[config.mk]
export PLATFORM = ihp-sg13g2
export DESIGN_NAME = glyph_row_streamer
export DESIGN_NICKNAME = d
export VERILOG_FILES = /design/src/rtl/glyph_row_streamer_pkg.sv /design/src/rtl/ascciTo8x8.sv /design/src/rtl/glyph_row_streamer.sv
export SDC_FILE = /design/constraint.sdc
export NUM_CORES = 1
export LEC_CHECK = 0
export ABC_AREA = 1
export BUFFER_PORTS_ARGS = -buffer_cell sg13g2_buf_2
export CAP_MARGIN = 30
export CORE_ASPECT_RATIO = 0.75
export CORE_MARGIN = 35
export CORE_UTILIZATION = 30
export CTS_CLUSTER_DIAMETER = 200
export DETAILED_ROUTE_END_ITERATION = 10
export MAX_ROUTING_LAYER = Metal4
export PLACE_DENSITY = 0.51
export SLEW_MARGIN = 15
export SYNTH_ARGS = -nofsm -noshare
export SYNTH_HDL_FRONTEND = slang
export SYNTH_SLANG_ARGS = --single-unit
[constraint.sdc]
create_clock -name clk -period 2.49 [get_ports clk]
set_clock_uncertainty 0.15 [all_clocks]
set_input_delay 0 -clock clk [delete_from_list [all_inputs] [get_ports clk]]
set_output_delay 0 -clock clk [all_outputs]
set_load 0.01 [all_outputs]
[src/rtl/glyph_row_streamer_pkg.sv]
// Shared definitions for the glyph row streamer: FSM encodings, glyph geometry
// and the helper that extracts one pixel row from a packed 8x8 glyph.
package glyph_row_streamer_pkg;

  typedef enum logic [2:0] {
    S_IDLE  = 3'd0,
    S_FETCH = 3'd1,
    S_LOAD  = 3'd2,
    S_SHIFT = 3'd3,
    S_DONE  = 3'd4
  } state_t;

  localparam logic [7:0] ASCII_SPACE = 8'h20;
  localparam int GLYPH_W    = 8;
  localparam int GLYPH_ROWS = 8;

  // Row 0 is the top byte of the glyph word; bit 7 of the byte is the leftmost pixel.
  function automatic logic [GLYPH_W-1:0] glyph_row(input logic [63:0] g, input logic [2:0] r);
    return g[(GLYPH_ROWS - 1 - int'(r)) * GLYPH_W +: GLYPH_W];
  endfunction

endpackage

[src/rtl/ascciTo8x8.sv]
// Combinational ASCII to 8x8 glyph lookup shared by the pixel streamers.
// Codes without a glyph render as a blank (space) cell.
module ascciTo8x8 (
  input  logic [7:0]  ascii,
  output logic [63:0] glyph
);

  always_comb begin
    glyph = 64'h0;
    case (ascii)
      8'h41:   glyph = 64'h183C66667E666600;  // A
      8'h42:   glyph = 64'h7C66667C66667C00;  // B
      8'h48:   glyph = 64'h6666667E66666600;  // H
      8'h30:   glyph = 64'h3C666E7666663C00;  // 0
      8'h31:   glyph = 64'h1838181818187E00;  // 1
      8'h2A:   glyph = 64'h00663CFF3C660000;  // *
      8'h23:   glyph = 64'h6C6CFE6CFE6C6C00;  // #
      default: glyph = 64'h0;
    endcase
  end

endmodule

[src/rtl/glyph_row_streamer.sv]
// Streams one glyph row of a buffered text line as serial pixels with valid/ready.
// Optional build macro CURSOR_INVERT_EN adds cursor_pos and inverts that character cell.
//
// state   | meaning
// S_IDLE  | waiting for start, outputs quiet
// S_FETCH | read buffer[ci] into char_q
// S_LOAD  | load selected glyph row of char_q into shift register
// S_SHIFT | present pixels, shift on each handshake (8 per character)
// S_DONE  | one-cycle done pulse, back to idle
module glyph_row_streamer
  import glyph_row_streamer_pkg::*;
#(
  parameter int NCHARS = 16,
  parameter int ADDR_W = 4
) (
  input  logic              clk,
  input  logic              rst_n,
  input  logic              wr_en,
  input  logic [ADDR_W-1:0] wr_addr,
  input  logic [7:0]        wr_char,
  input  logic              start,
  input  logic [2:0]        row,
  output logic              busy,
  output logic              done,
  output logic              px_valid,
  output logic              px_data,
  output logic [ADDR_W-1:0] px_col,
  input  logic              px_ready
`ifdef CURSOR_INVERT_EN
  ,
  input  logic [ADDR_W-1:0] cursor_pos
`endif
);

  state_t              state_q, state_d;
  logic [7:0]          buffer [NCHARS];
  logic [2:0]          row_q;
  logic [ADDR_W-1:0]   ci_q;
  logic [7:0]          char_q;
  logic [GLYPH_W-1:0]  shreg_q;
  logic [2:0]          bitcnt_q;
  logic [63:0]         glyph;
  logic                last_char;
  logic                pix;
`ifdef CURSOR_INVERT_EN
  logic                cursor_hit_q;
`endif

  ascciTo8x8 u_ascii_to_8x8 (
    .ascii (char_q),
    .glyph (glyph)
  );

  assign last_char = (ci_q == ADDR_W'(NCHARS - 1));

`ifdef CURSOR_INVERT_EN
  assign pix = shreg_q[GLYPH_W-1] ^ cursor_hit_q;
`else
  assign pix = shreg_q[GLYPH_W-1];
`endif

  // Writes land in the same edge that FETCH samples, so FETCH sees the old value.
  always_ff @(posedge clk or negedge rst_n) begin
    if (!rst_n) begin
      for (int i = 0; i < NCHARS; i++) buffer[i] <= ASCII_SPACE;
    end else if (wr_en && (int'(wr_addr) < NCHARS)) begin
      buffer[wr_addr] <= wr_char;
    end
  end

  always_ff @(posedge clk or negedge rst_n) begin
    if (!rst_n) state_q <= S_IDLE;
    else        state_q <= state_d;
  end

  always_comb begin
    state_d  = state_q;
    busy     = 1'b1;
    done     = 1'b0;
    px_valid = 1'b0;
    px_data  = 1'b0;
    px_col   = '0;
    case (state_q)
      S_IDLE: begin
        busy = 1'b0;
        if (start) state_d = S_FETCH;
      end
      S_FETCH: state_d = S_LOAD;
      S_LOAD:  state_d = S_SHIFT;
      S_SHIFT: begin
        px_valid = 1'b1;
        px_data  = pix;
        px_col   = ci_q;
        if (px_ready && (bitcnt_q == 3'd7)) state_d = last_char ? S_DONE : S_FETCH;
      end
      S_DONE: begin
        done    = 1'b1;
        state_d = S_IDLE;
      end
      default: begin
        busy    = 1'b0;
        state_d = S_IDLE;
      end
    endcase
  end

  always_ff @(posedge clk or negedge rst_n) begin
    if (!rst_n) begin
      row_q        <= '0;
      ci_q         <= '0;
      char_q       <= ASCII_SPACE;
      shreg_q      <= '0;
      bitcnt_q     <= '0;
`ifdef CURSOR_INVERT_EN
      cursor_hit_q <= 1'b0;
`endif
    end else begin
      case (state_q)
        S_IDLE: begin
          if (start) begin
            row_q <= row;
            ci_q  <= '0;
          end
        end
        S_FETCH: char_q <= buffer[ci_q];
        S_LOAD: begin
          shreg_q      <= glyph_row(glyph, row_q);
          bitcnt_q     <= '0;
`ifdef CURSOR_INVERT_EN
          cursor_hit_q <= (cursor_pos == ci_q);
`endif
        end
        S_SHIFT: begin
          if (px_ready) begin
            shreg_q  <= {shreg_q[GLYPH_W-2:0], 1'b0};
            bitcnt_q <= bitcnt_q + 3'd1;
            if ((bitcnt_q == 3'd7) && !last_char) ci_q <= ci_q + 1'b1;
          end
        end
        default: ;
      endcase
    end
  end

endmodule

; ---- Word-level counts from Yosys, hierarchy flattened
; Cells that the tools add are included.
; W data, S select, Z words.
[word_totals]
rom_bits = 0
memories = 0
out_inout_bits = 8
inputBits = 20
latchBits = 0
reg_bits = 157
ram_bits = 0
[op_classes]
n_mux = 24
add_sub_neg = 3
reduce_logical = 12
mul = 0
shifts = 1
bitwise_logic = 2
n_div = 0
n_eq_ne = 17
magnitude_cmp = 3
[op_table]
columns = operator, count
row1 = $pmux W63 S7, 1
row2 = $bwmux W128, 1
row3 = $shiftx A64 B7 Y8, 1
row4 = $bmux W8 S4, 1
row5 = $demux W8 S4, 1
row6 = $eq A8 B6 Y1 const B, 4
row7 = $mux W8, 4
row8 = $eq A8 B7 Y1 const B, 3
row9 = $mux W4, 4
row10 = $pmux W8 S2, 1
row11 = $mux W3, 4
row12 = $pmux W3 S4, 1
row13 = $ge A5 B5 Y1 const B, 2
row14 = $not A4 Y5, 2
row15 = $ne A2 B2 Y1 const B, 4
row16 = $pmux W4 S2, 1
row17 = $eq A3 B2 Y1 const B, 2
row18 = $eq A3 B3 Y1 const B, 2
row19 = $pmux W3 S2, 1
row20 = $reduce_and A2 Y1, 3
row21 = $lt A5 B1 Y1 const B, 1
row22 = $add A4 B1 Y4 const B, 1
row23 = $eq A4 B4 Y1 const B, 1
row24 = $mux W1, 4
row25 = other kinds (9), 12

; ---- Depth between registers and ports, before layout
; Gate-level depths: netlist of the first run.
[logic_depth]
word_depth = 6
ltp_mapped = 14
ltp_nobuf = 13

; ---- Cells and area by module
; Synthesis of the first run repeated with hierarchy kept, for this count alone.
[hier_totals]
hier_cells = 1148
area_unflattened_um2 = 16026.3
[modules_own_cells]
columns = mod, instances, area_each_um2, cells_per_inst
row1 = glyph_row_streamer, 1, 15199.0, 1037
row2 = ascciTo8x8, 1, 827.4, 111

; ---- Least setup slack after synthesis of the first run
; No wires, ideal clock.
[synth_timing]
path_kind = reg-to-reg
from = reg state_q[1]
to = reg row_q[0]
path_slack_ns = 1.295
required_time_ns = 2.213
path_stages_with_launch = 11
path_buffers = 0
setup_ns = 0.127
t_arrival_ns = 0.918
path_cell_list = dfrbpq_1 -> inv_4 -> nor2_2 -> inv_2 -> nor2_2 -> o21ai_1 -> o21ai_1 -> nand2_2 -> nor2_2 -> nand2_1 -> o21ai_1
[synth_between]
elab_chain_cells = 2
[synth_rtl]
columns = item, line_no
row1 = "start, declared", glyph_row_streamer.sv:35  ; state_t state_q, state_d;
row2 = "start signal, assigned", glyph_row_streamer.sv:73  ; else state_q <= state_d;
row3 = $logic_not A3 Y1, glyph_row_streamer.sv:118  ; case (state_q)
row4 = $reduce_and A2 Y1 (no source line), --
row5 = "end signal, assigned", glyph_row_streamer.sv:121  ; row_q <= row;
row6 = "end, declared", glyph_row_streamer.sv:37  ; logic [2:0] row_q;
; No other way between the ends.
; A chain may end at the register's enable or synchronous reset.

==> results of run 1 <==
-- cell usage after synthesis --
| cell type | n |
|---|---|
| a221oi_1 | 5 |
| a22oi_1 | 15 |
| buf_8 | 3 |
| and3_1 | 1 |
| a21o_1 | 1 |
| nor2_1 | 71 |
| nor2b_1 | 7 |
| nor4_1 | 1 |
| nand3_1 | 67 |
| a21oi_1 | 76 |
| nor3_2 | 3 |
| and2_1 | 5 |
| nand4_1 | 5 |
| nand2_2 | 6 |
| o21ai_1 | 136 |
| buf_2 | 13 |
| a21oi_2 | 1 |
| nand2b_2 | 1 |
| nor2_2 | 8 |
| buf_1 | 39 |
| inv_1 | 49 |
| nor3_1 | 9 |
| inv_4 | 1 |
| nand2_1 | 216 |
| nand2b_1 | 48 |
| inv_2 | 10 |
| dfrbpq_1 | 157 |
-- worst reg2reg max path: stages (launching register included) --
cell and delay (ns):
dfrbpq_1 0.21, buf_1 0.16, nand2_2 0.06, inv_2 0.09, nand2_2 0.08, o21ai_1 0.10
o21ai_1 0.12, nand2_2 0.13, nor2_2 0.20, nand2_1 0.09, dlygate4sd3_1 0.40, o21ai_1 0.05
dlygate4sd3_1 0.40
-- cell usage in the layout (no fill, tap or decap), drive strengths merged --
cell	Yosys	routed
nor2b	7	7
a221oi	5	5
nand2	222	222
nand3	67	67
and2	5	5
nand4	5	5
nor3	12	12
a21o	1	1
and3	1	1
inv	60	63
nor2	79	79
a21oi	77	77
nor4	1	1
dlygate4sd3	0	40
dfrbpq	157	157
nand2b	49	49
a22oi	15	15
buf	55	180
o21ai	136	136
-- worst min-delay path by stage --
stage / start / end / slack, ns / cells past startpoint
after floorplan: rst_n / bitcnt_q[0] / -0.05 / 0
after global placement: wr_char[5] / buffer[53] / 0.01 / 2
after detailed placement: row[0] / row_q[0] / 0.02 / 3
after CTS: wr_char[5] / buffer[53] / 0.0003 / 3
after global routing: wr_char[5] / buffer[53] / 0.02 / 3
final: wr_char[5] / buffer[53] / 0.02 / 3
-- area by class of cell --
cell class / count / area (µm²) / share of cell area, %
Clock inverter: 3 / 16.3 / 0.0959
Clock buffer: 49 / 1500 / 8.84
Multi-Input combinational cell: 682 / 5800 / 34.1
Inverter: 60 / 350 / 2.06
Timing Repair Buffer: 171 / 1660 / 9.75
Sequential cell: 157 / 7690 / 45.2
-- report_power, final --
part,total (mW),internal (mW),switching [mW]
combinational,2.20,0.804,1.40
sequential,4.53,4.25,0.286
clock,2.78,1.91,0.871
total,9.51,6.96,2.55
-- registers in the layout, summed over array words and instances (netlist names) --
| signal | flops |
|---|---|
| state_q | 3 |
| bitcnt_q | 3 |
| ci_q | 4 |
| char_q | 8 |
| buffer | 128 |
| shreg_q | 8 |
| row_q | 3 |
-- metrics by stage --
| stage | total power, mW | cells | util [%] | setup slack, ns | hold slack (ns) |
|---|---|---|---|---|---|
| 2_1_floorplan | 5.93 | 954 | - | 1.29 | -0.0530 |
| 3_3_place_gp | 6.69 | 1030 | 31.8 | 0.799 | 0.0143 |
| 3_5_place_dp | 6.69 | 1030 | 31.8 | 0.787 | 0.0214 |
| 4_1_cts | 9.54 | 1122 | 36.5 | 0.209 | 0.000331 |
| 5_1_grt | 9.98 | 1122 | 36.5 | 0.00701 | 0.0221 |
| 6_report | 9.51 | 1122 | 36.5 | 0.136 | 0.0168 |
-- logic make-up (layout without fill, tap and decap cells) --
group	Yosys count	count (layout)	share of synthesized area (%)
flops	157	157	53.7
buf+inv	115	283	5.74
simple gates	448	448	25.2
compound gates	234	234	15.3
-- per-layer routing --
metal | track usage [%] | up-vias
Metal5 | - | -
Metal4 | 0 | 0
Metal3 | 10.2 | 75
Metal2 | 11.5 | 3342
Metal1 | - | 3623
==> results_dict.tcl, run 1 <==
set metrics [dict create \
    clk_pin_slew_ns 0.03 \
    rsz0062_at_grt "no" \
    hold_buffers 40 \
    antenna_cells 0 \
    status "finished with violations" \
    routedWlPerCell_um 30.3 \
    fin_tns_setup_ns 0 \
    grt_overflow 0 \
    crit_required_ns 2.59 \
    clockRootBuffer "buf_8" \
    die_h_um 259 \
    cts_resized 0 \
    finalMaxSlewViolations 0 \
    route.detailed.drc 0 \
    cts_buffer_depth 3 \
    worstRegToRegCells 12 \
    cts_setup_buffers 0 \
    die-area_um2 83500 \
    path_class "reg -> reg" \
    relSlewSlack_pct 86.3 \
    gp_congestion 0.564 \
    slowest_stage "dlygate4sd3_1" \
    hp-class "in -> reg" \
    cts_tree "built" \
    grt_pass1_wl_um 51900 \
    syn_to_final_growth_pct 18.9 \
    grt_max_degree 17 \
    drt_iter0_markers 330 \
    io_buffers 27 \
    worstPathCellList "buf_1 -> nand2_2 -> inv_2 -> nand2_2 -> o21ai_1 -> o21ai_1 -> nand2_2 -> nor2_2 -> nand2_1 -> dlygate4sd3_1 -> o21ai_1 -> dlygate4sd3_1" \
    nFillCells 2998 \
    clk_latency_ns 0.37 \
    core_area_um2 46700 \
    ioPinCount 28 \
    cts_sinks 157 \
    grt_use_total_pct 7.47 \
    critPathTopFamily "buffers and inverters" \
    dieWidth_um 322 \
    arrival_ns 2.46 \
    ys_ff_latch 157 \
    tap_cells 0 \
    synth_cell_types 27 \
    dpl.hpwl_um 26000 \
    end_kind "register" \
    synthCells 954 \
    nets 1141 \
    violations "fanout limit" \
    antenna_found_initial 0 \
    htreeDepth 5 \
    vias 7040 \
    cp.depth 12 \
    top_layer "Metal4" \
    grt_pass1_vias 7497 \
    synth-seq-area-share_pct 53.7 \
    wl_metal4_um 475 \
    metal2_length_um 16200 \
    path_max_fanout 8 \
    drive_above_1_share_pct 9.80 \
    synth_area_per_cell_um2 15.0 \
    drv_fanout 1 \
    maxCapViolCount 0 \
    design_area_um2 17000 \
    yosysTopAreaCellShare_pct 53.7 \
    vdd_drop_max_uv 11000 \
    critPathLaunch "ci_q[0]" \
    drt-total-wl_um 34000 \
    tightest_slew_ns 0.343 \
    fin_crit_ns 2.35 \
    place_area_um2 14800 \
    r2r_slack_ns 0.14 \
    metal3_wirelength_um 17400 \
    syn_area_um2 14300 \
    powerDensity_nw_per_um2 559 \
    max_stage_delay_ns 0.40 \
    numCtsBuffers 49 \
    hold_violations 0 \
    yosysTopAreaCell "dfrbpq_1" \
    post-route-period-util_pct 94.5 \
    critical_path_buf_inv_count 4 \
    reg2reg_to "row_q[1]" \
    row_count 49 \
    setup_violations 0 \
    dr.pass1.iters 4 \
    postRouteAntennaNets 0 \
    worstSetupEndpoint "row_q[1]" \
    synth_nets 974 \
    synth_area_leaders "dfrbpq_1 54%, nand2_1 11%, o21ai_1 8.6%, a21oi_1 4.8%, nand3_1 4.2%" \
    initial_core_util_pct 30.7 \
    leakage_nw 1950 \
    critical_path.startpoint_type "register" \
    yosysWarnings 1 \
    avgViaCountPerCell 6.27 \
    r2r_start "ci_q[0]" \
    fmax_mhz 425 \
]
Note: power is estimated with default switching activity, not from simulation.
==> run 2: changes to the inputs <==
--- a/config.mk
+++ b/config.mk
@@ -14,7 +14,7 @@
 export CTS_CLUSTER_DIAMETER = 200
 export DETAILED_ROUTE_END_ITERATION = 10
 export MAX_ROUTING_LAYER = Metal4
-export PLACE_DENSITY = 0.51
+export PLACE_DENSITY = 0.44
 export SLEW_MARGIN = 15
 export SYNTH_ARGS = -nofsm -noshare
 export SYNTH_HDL_FRONTEND = slang
==> run 2 against run 1 <==
Compared with the run above: the run still ends with fanout limit unresolved; global-route usage is 0.17 points higher; design area down 0.31%; worst setup slack improved by 0.43 ns; cell count shrank 0.18%; sequential cell count unchanged; routed wire length is 1.9% higher; utilization shrank 0.11 points; first-iteration DRC count down 1.5%; die area unchanged; register-to-register slack gained 0.46 ns; maximum frequency rose by 22%.
==> results_dict.tcl, run 2 (synthesized netlist as in run 1, its figures left out) <==
set metrics [dict create \
    status "finished with violations" \
    violations "fanout limit" \
    max_stage_delay_ns 0.49 \
    powerDensity_nw_per_um2 561 \
    critPathLaunch "wr_addr[0]" \
    drt-total-wl_um 34700 \
    htreeDepth 5 \
    fmax_mhz 520 \
    top_register "buffer" \
    grt_use_total_pct 7.64 \
    cp.depth 9 \
    arrival_ns 2.03 \
    grt_pass1_wl_um 52700 \
    clockRootBuffer "buf_8" \
    use_metal2_pct 11.6 \
    postRouteAntennaNets 0 \
    fin_tns_setup_ns 0 \
    dr.pass1.iters 4 \
    row_count 49 \
    worstSetupEndpoint "buffer[31]" \
    critical_path.most_common_cell "dlygate4sd3_1" \
    grt-busiest-layer "Metal2" \
    vdd_drop_max_uv 6240 \
    leakage_nw 1950 \
    clk_pin_slew_ns 0.03 \
    hp-class "in -> reg" \
    layout_commonest_cell "nand2_1" \
    use_metal3_pct 10.6 \
    clk_latency_ns 0.37 \
    antenna_cells 0 \
    relSlewSlack_pct 89.0 \
    path_class "in -> reg" \
    tightest_slew_ns 0.277 \
    fin_crit_ns 1.92 \
    setup_violations 0 \
    reg2reg_to "row_q[2]" \
    nets 1139 \
    avgViaCountPerCell 6.27 \
    worstPathCellList "dlygate4sd3_1 -> buf_2 -> nor3_2 -> dlygate4sd3_1 -> nand2_1 -> dlygate4sd3_1 -> nand2_1 -> o21ai_1 -> dlygate4sd3_1" \
    rsz0062_at_grt "no" \
    cts_buffer_depth 3 \
    routedWlPerCell_um 31.0 \
    end_kind "register" \
    critical_path_buf_inv_count 5 \
    syn_to_final_growth_pct 18.6 \
    dpl.hpwl_um 26600 \
    final_cell_mix "216 x nand2_1, 157 x dfrbpq_1, 136 x o21ai_1" \
    cts_setup_buffers 0 \
    r2r_start "ci_q[2]" \
    numCtsBuffers 49 \
    drive_above_1_share_pct 9.73 \
    path_max_fanout 4 \
    drv_fanout 1 \
    core_area_um2 46700 \
    gp_congestion 0.571 \
    cts_sinks 157 \
    io_buffers 27 \
    critPathTopFamily "buffers and inverters" \
    grt_max_degree 17 \
    tap_cells 0 \
    hold_violations 0 \
    slowest_stage "dlygate4sd3_1" \
    die_h_um 259 \
    grtUsagemetal4_pct 0 \
    antenna_found_initial 0 \
    drt_iter0_markers 325 \
    vias 7021 \
    ioPinCount 28 \
    initial_core_util_pct 30.7 \
    post-route-period-util_pct 77.2 \
    die-area_um2 83500 \
    route.detailed.drc 0 \
    dieWidth_um 322 \
    cts_tree "built" \
    grt_pass1_vias 7557 \
    r2r_slack_ns 0.60 \
    largest_reg_flops 128 \
    finalMaxSlewViolations 0 \
    largestRegisters "buffer (128), char_q (8), shreg_q (8)" \
    crit_required_ns 2.59 \
    critical_path.startpoint_type "input port" \
    pre_cts_slack_ns 0.783 \
    grt_overflow 0 \
    worstRegToRegCells 9 \
    setup_slack_ns 0.567 \
    maxCapViolCount 0 \
]
## run 2: metrics by stage
step                      total power, mW  area [µm²]  util, %  std cells  hold slack [ns]
final                                9.52       17000     36.3       1120           0.0387
after global routing                 10.0       17000     36.3       1120           0.0310
after CTS                            9.56       17000     36.3       1119          0.00359
after detailed placement             6.71       14900     31.8       1032          0.00206
after global placement               6.73       14900     31.8       1032          0.00266
after floorplan                      5.93       14300        -        954          -0.0530
## run 2: power breakdown
group / switching, mW / internal [mW]
registers: 0.298 / 4.25
clock network: 0.888 / 1.91
logic: 1.40 / 0.781
total: 2.59 / 6.93
## run 2: routing by layer
| metal | routed length [µm] | part of all wire, % |
|---|---|---|
| Metal2 | 16000 | 46 |
| Metal4 | 518 | 1.5 |
| Metal5 | 0 | 0 |
| Metal3 | 18200 | 52 |
## run 2: worst min path at each step
| stage | slack [ns] | depth (start not counted) | start | endpoint |
|---|---|---|---|---|
| after floorplan | -0.05 | 0 | rst_n | bitcnt_q[0] |
| after global placement | 0.003 | 2 | wr_char[5] | buffer[53] |
| after detailed placement | 0.002 | 2 | wr_char[5] | buffer[53] |
| after CTS | 0.004 | 4 | row[1] | row_q[1] |
| after global routing | 0.03 | 4 | wr_char[4] | buffer[20] |
| final | 0.04 | 4 | wr_char[4] | buffer[20] |
## run 2: area by class of cell
type | count | area (µm²)
Fill cell | 3030 | 29700
Sequential cell | 157 | 7690
Multi-Input combinational cell | 682 | 5800
Timing Repair Buffer | 169 | 1610
Clock buffer | 49 | 1500
Inverter | 60 | 350
Clock inverter | 3 | 16.3
## run 2: timing repair
item                                   4_1_cts  5_1_grt
gates resized for setup                      0        0
hold buffers                                35        1
endpoints found under the hold margin      118        1
## run 2: worst reg2reg max path: stages, from the launching register on
cell,delay (ns)
dfrbpq_1,0.22
buf_1,0.22
nand2_2,0.12
o21ai_1,0.10
o21ai_1,0.14
nand2_2,0.13
nor2_2,0.19
nand2_1,0.08
dlygate4sd3_1,0.39
o21ai_1,0.03
==> run 3: changes to the inputs <==
--- a/config.mk
+++ b/config.mk
@@ -5,7 +5,7 @@
 export SDC_FILE = /design/constraint.sdc
 export NUM_CORES = 1
 export LEC_CHECK = 0
-export ABC_AREA = 1
+export ABC_AREA = 0
 export BUFFER_PORTS_ARGS = -buffer_cell sg13g2_buf_2
 export CAP_MARGIN = 30
 export CORE_ASPECT_RATIO = 0.75
==> constraint.sdc (replaced) <==
create_clock -name clk -period 1.9 [get_ports clk]
set_clock_uncertainty 0.15 [all_clocks]
set_input_delay 0 -clock clk [delete_from_list [all_inputs] [get_ports clk]]
set_output_delay 0 -clock clk [all_outputs]
set_load 0.01 [all_outputs]
==> run 3 against run 2 <==
Compared with the run above: the run still ends with fanout limit unresolved; critical path depth shrank 2; non-clock buffer count is 11 lower; sequential share of layout area decreased by 0.32 points; cell count shrank 29%; clock power is 30% higher; routed wire length decreased by 13%; sequential power rose by 31%; die area up 1.3%; count of clock-buffer cells in the layout unchanged; critical path type unchanged; critical endpoint is now buffer[32]; largest cell class unchanged; highest routed layer unchanged.
==> results_dict.tcl, run 3 <==
set metrics [dict create \
    synth-seq-area-share_pct 52.8 \
    ioPinCount 28 \
    tap_cells 0 \
    synthMostInstantiatedCell "dfrbpq_1" \
    dieWidth_um 324 \
    fmax_mhz 545 \
    r2r_start "state_q[0]" \
    dpl.hpwl_um 22300 \
    synth_nets 673 \
    rsz0062_at_grt "no" \
    drt-total-wl_um 30000 \
    clk_latency_ns 0.37 \
    die_h_um 261 \
    htreeDepth 5 \
    slowest_stage "dlygate4sd3_1" \
    routedWlPerCell_um 37.7 \
    die-area_um2 84600 \
    syn_area_um2 14600 \
    yosys-top-cells-count "157 x dfrbpq_1, 129 x mux2_1, 50 x buf_1, 40 x mux4_1, 39 x nor2_1" \
    path_max_fanout 4 \
    synth_flop_cell "dfrbpq_1" \
    ys_ff_latch 157 \
    drv_fanout 1 \
    powerDensity_nw_per_um2 730 \
    numCtsBuffers 49 \
    yosysTopAreaCellShare_pct 52.8 \
    io_buffers 27 \
    maxCapViolCount 0 \
    core_area_um2 47000 \
    relSlewSlack_pct 81.5 \
    route.detailed.drc 0 \
    top_register "buffer" \
    layout_commonest_cell "dfrbpq_1" \
    grt_overflow 0 \
    largestRegisters "buffer (128), char_q (8), shreg_q (8)" \
    grt_pass1_wl_um 46400 \
    violations "fanout limit" \
    crit_required_ns 2.00 \
    largest_reg_flops 128 \
    tightest_slew_ns 0.465 \
    post-route-period-util_pct 96.7 \
    vdd_drop_max_uv 5380 \
    leakage_nw 2000 \
    yosysWarnings 1 \
    nets 816 \
    grt_max_degree 17 \
    antenna_found_initial 0 \
    cts_sinks 157 \
    setup_violations 0 \
    synth_cell_types 35 \
    clockRootBuffer "buf_8" \
    hp-class "in -> reg" \
    design_area_um2 17100 \
    drt_iter0_markers 211 \
    synth_area_leaders "dfrbpq_1 53%, mux2_1 16%, mux4_1 10%, buf_1 2.5%, nor2_1 1.9%" \
    path_class "in -> reg" \
    gp_congestion 0.590 \
    initial_core_util_pct 31.0 \
    grt_use_total_pct 6.50 \
    critPathLaunch "wr_addr[2]" \
    fin_crit_ns 1.84 \
    clk_pin_slew_ns 0.03 \
    hold_violations 0 \
    critPathTopFamily "buffers and inverters" \
    worstPathCellList "dlygate4sd3_1 -> buf_2 -> nand3b_1 -> dlygate4sd3_1 -> nor2_1 -> mux2_1 -> dlygate4sd3_1" \
    postRouteAntennaNets 0 \
    critical_path_buf_inv_count 4 \
    status "finished with violations" \
    cts_setup_buffers 0 \
    end_kind "register" \
    cts_buffer_depth 3 \
    arrival_ns 1.94 \
    critical_path.most_common_cell "dlygate4sd3_1" \
    avgViaCountPerCell 6.97 \
    syn_to_final_growth_pct 17.4 \
    antenna_cells 0 \
    cts_tree "built" \
    dr.pass1.iters 4 \
    critical_path.startpoint_type "input port" \
    vias 5556 \
    synthCells 653 \
    row_count 49 \
    drive_above_1_share_pct 13.2 \
    yosysTopAreaCell "dfrbpq_1" \
    grt_pass1_vias 6179 \
    finalMaxSlewViolations 0 \
    fin_tns_setup_ns 0 \
    max_stage_delay_ns 0.47 \
    place_area_um2 15000 \
    synth_area_per_cell_um2 22.3 \
    final_cell_mix "156 x dfrbpq_1, 129 x mux2_1, 80 x buf_1" \
    hold_start "wr_char[5]" \
]
run 3: worst register-to-register path: cells and delay by family, from the launching register on:
kind	cells	stage delay, ns
buffers and inverters	4	1.01
flip-flops	1	0.24
AND/OR/NAND/NOR	2	0.21
AO/OA/AOI/OAI	1	0.04
run 3: worst paths after layout:
path | to | slack (ns) | cells past startpoint
worst min register to register | shreg_q[7] | 0.13 | 2
min in group asynchronous | ci_q[2] | 0.10 | 2
worst min-delay path | buffer[45] | 0.04 | 3
worst max-delay path | buffer[32] | 0.06 | 7
worst max register to register | row_q[2] | 0.14 | 7
max in group asynchronous | buffer[57] | 0.83 | 5
run 3: report_power, final:
part	switching [mW]	internal, mW
sequential	0.383	5.56
combinational	1.30	1.59
clock	1.15	2.50
run 3: final cells by class:
type                            count  area, µm²
Clock inverter                      3       16.3
Inverter                           17       92.5
Fill cell                        2868      29900
Sequential cell                   157       7690
Timing Repair Buffer              158       1570
Multi-Input combinational cell    413       6210
Clock buffer                       49       1500
run 3: timing repair:
action,in CTS,in global routing
endpoints found under the setup margin,0,4
gates resized for setup,0,5
endpoints found under the hold margin,156,0
hold buffers,34,0
run 3: logic make-up after synthesis:
family / count (synthesis) / synth area share [%]
XOR/XNOR: 7 / 0.698
flip-flops: 157 / 52.8
buffers and inverters: 83 / 4.62
AND/OR/NAND/NOR: 159 / 9.81
multiplexers: 169 / 26.5
AO/OA/AOI/OAI: 78 / 5.49
run 3: metrics by stage:
step | hold slack [ns] | setup slack [ns] | instances | power (mW) | util (%)
3_5_place_dp | 0.0263 | 0.331 | 711 | 8.82 | 31.9
4_1_cts | 0.0183 | 0.0357 | 797 | 12.6 | 36.3
5_1_grt | 0.0187 | 0.00957 | 797 | 13.0 | 36.3
3_3_place_gp | 0.0286 | 0.347 | 711 | 8.80 | 31.9
6_report | 0.0421 | 0.0636 | 797 | 12.5 | 36.3
2_1_floorplan | -0.0544 | 0.496 | 653 | 8.10 | -
run 3: per-layer routing:
| metal | part of all wire (%) | routed length [µm] | vias up | track usage [%] |
|---|---|---|---|---|
| Metal4 | 1.3 | 378 | 0 | 0.0642 |
| Metal2 | 48 | 14400 | 2669 | 10.2 |
| Metal5 | 0 | 0 | - | - |
| Metal3 | 51 | 15200 | 66 | 8.68 |
| Metal1 | - | - | 2821 | - |
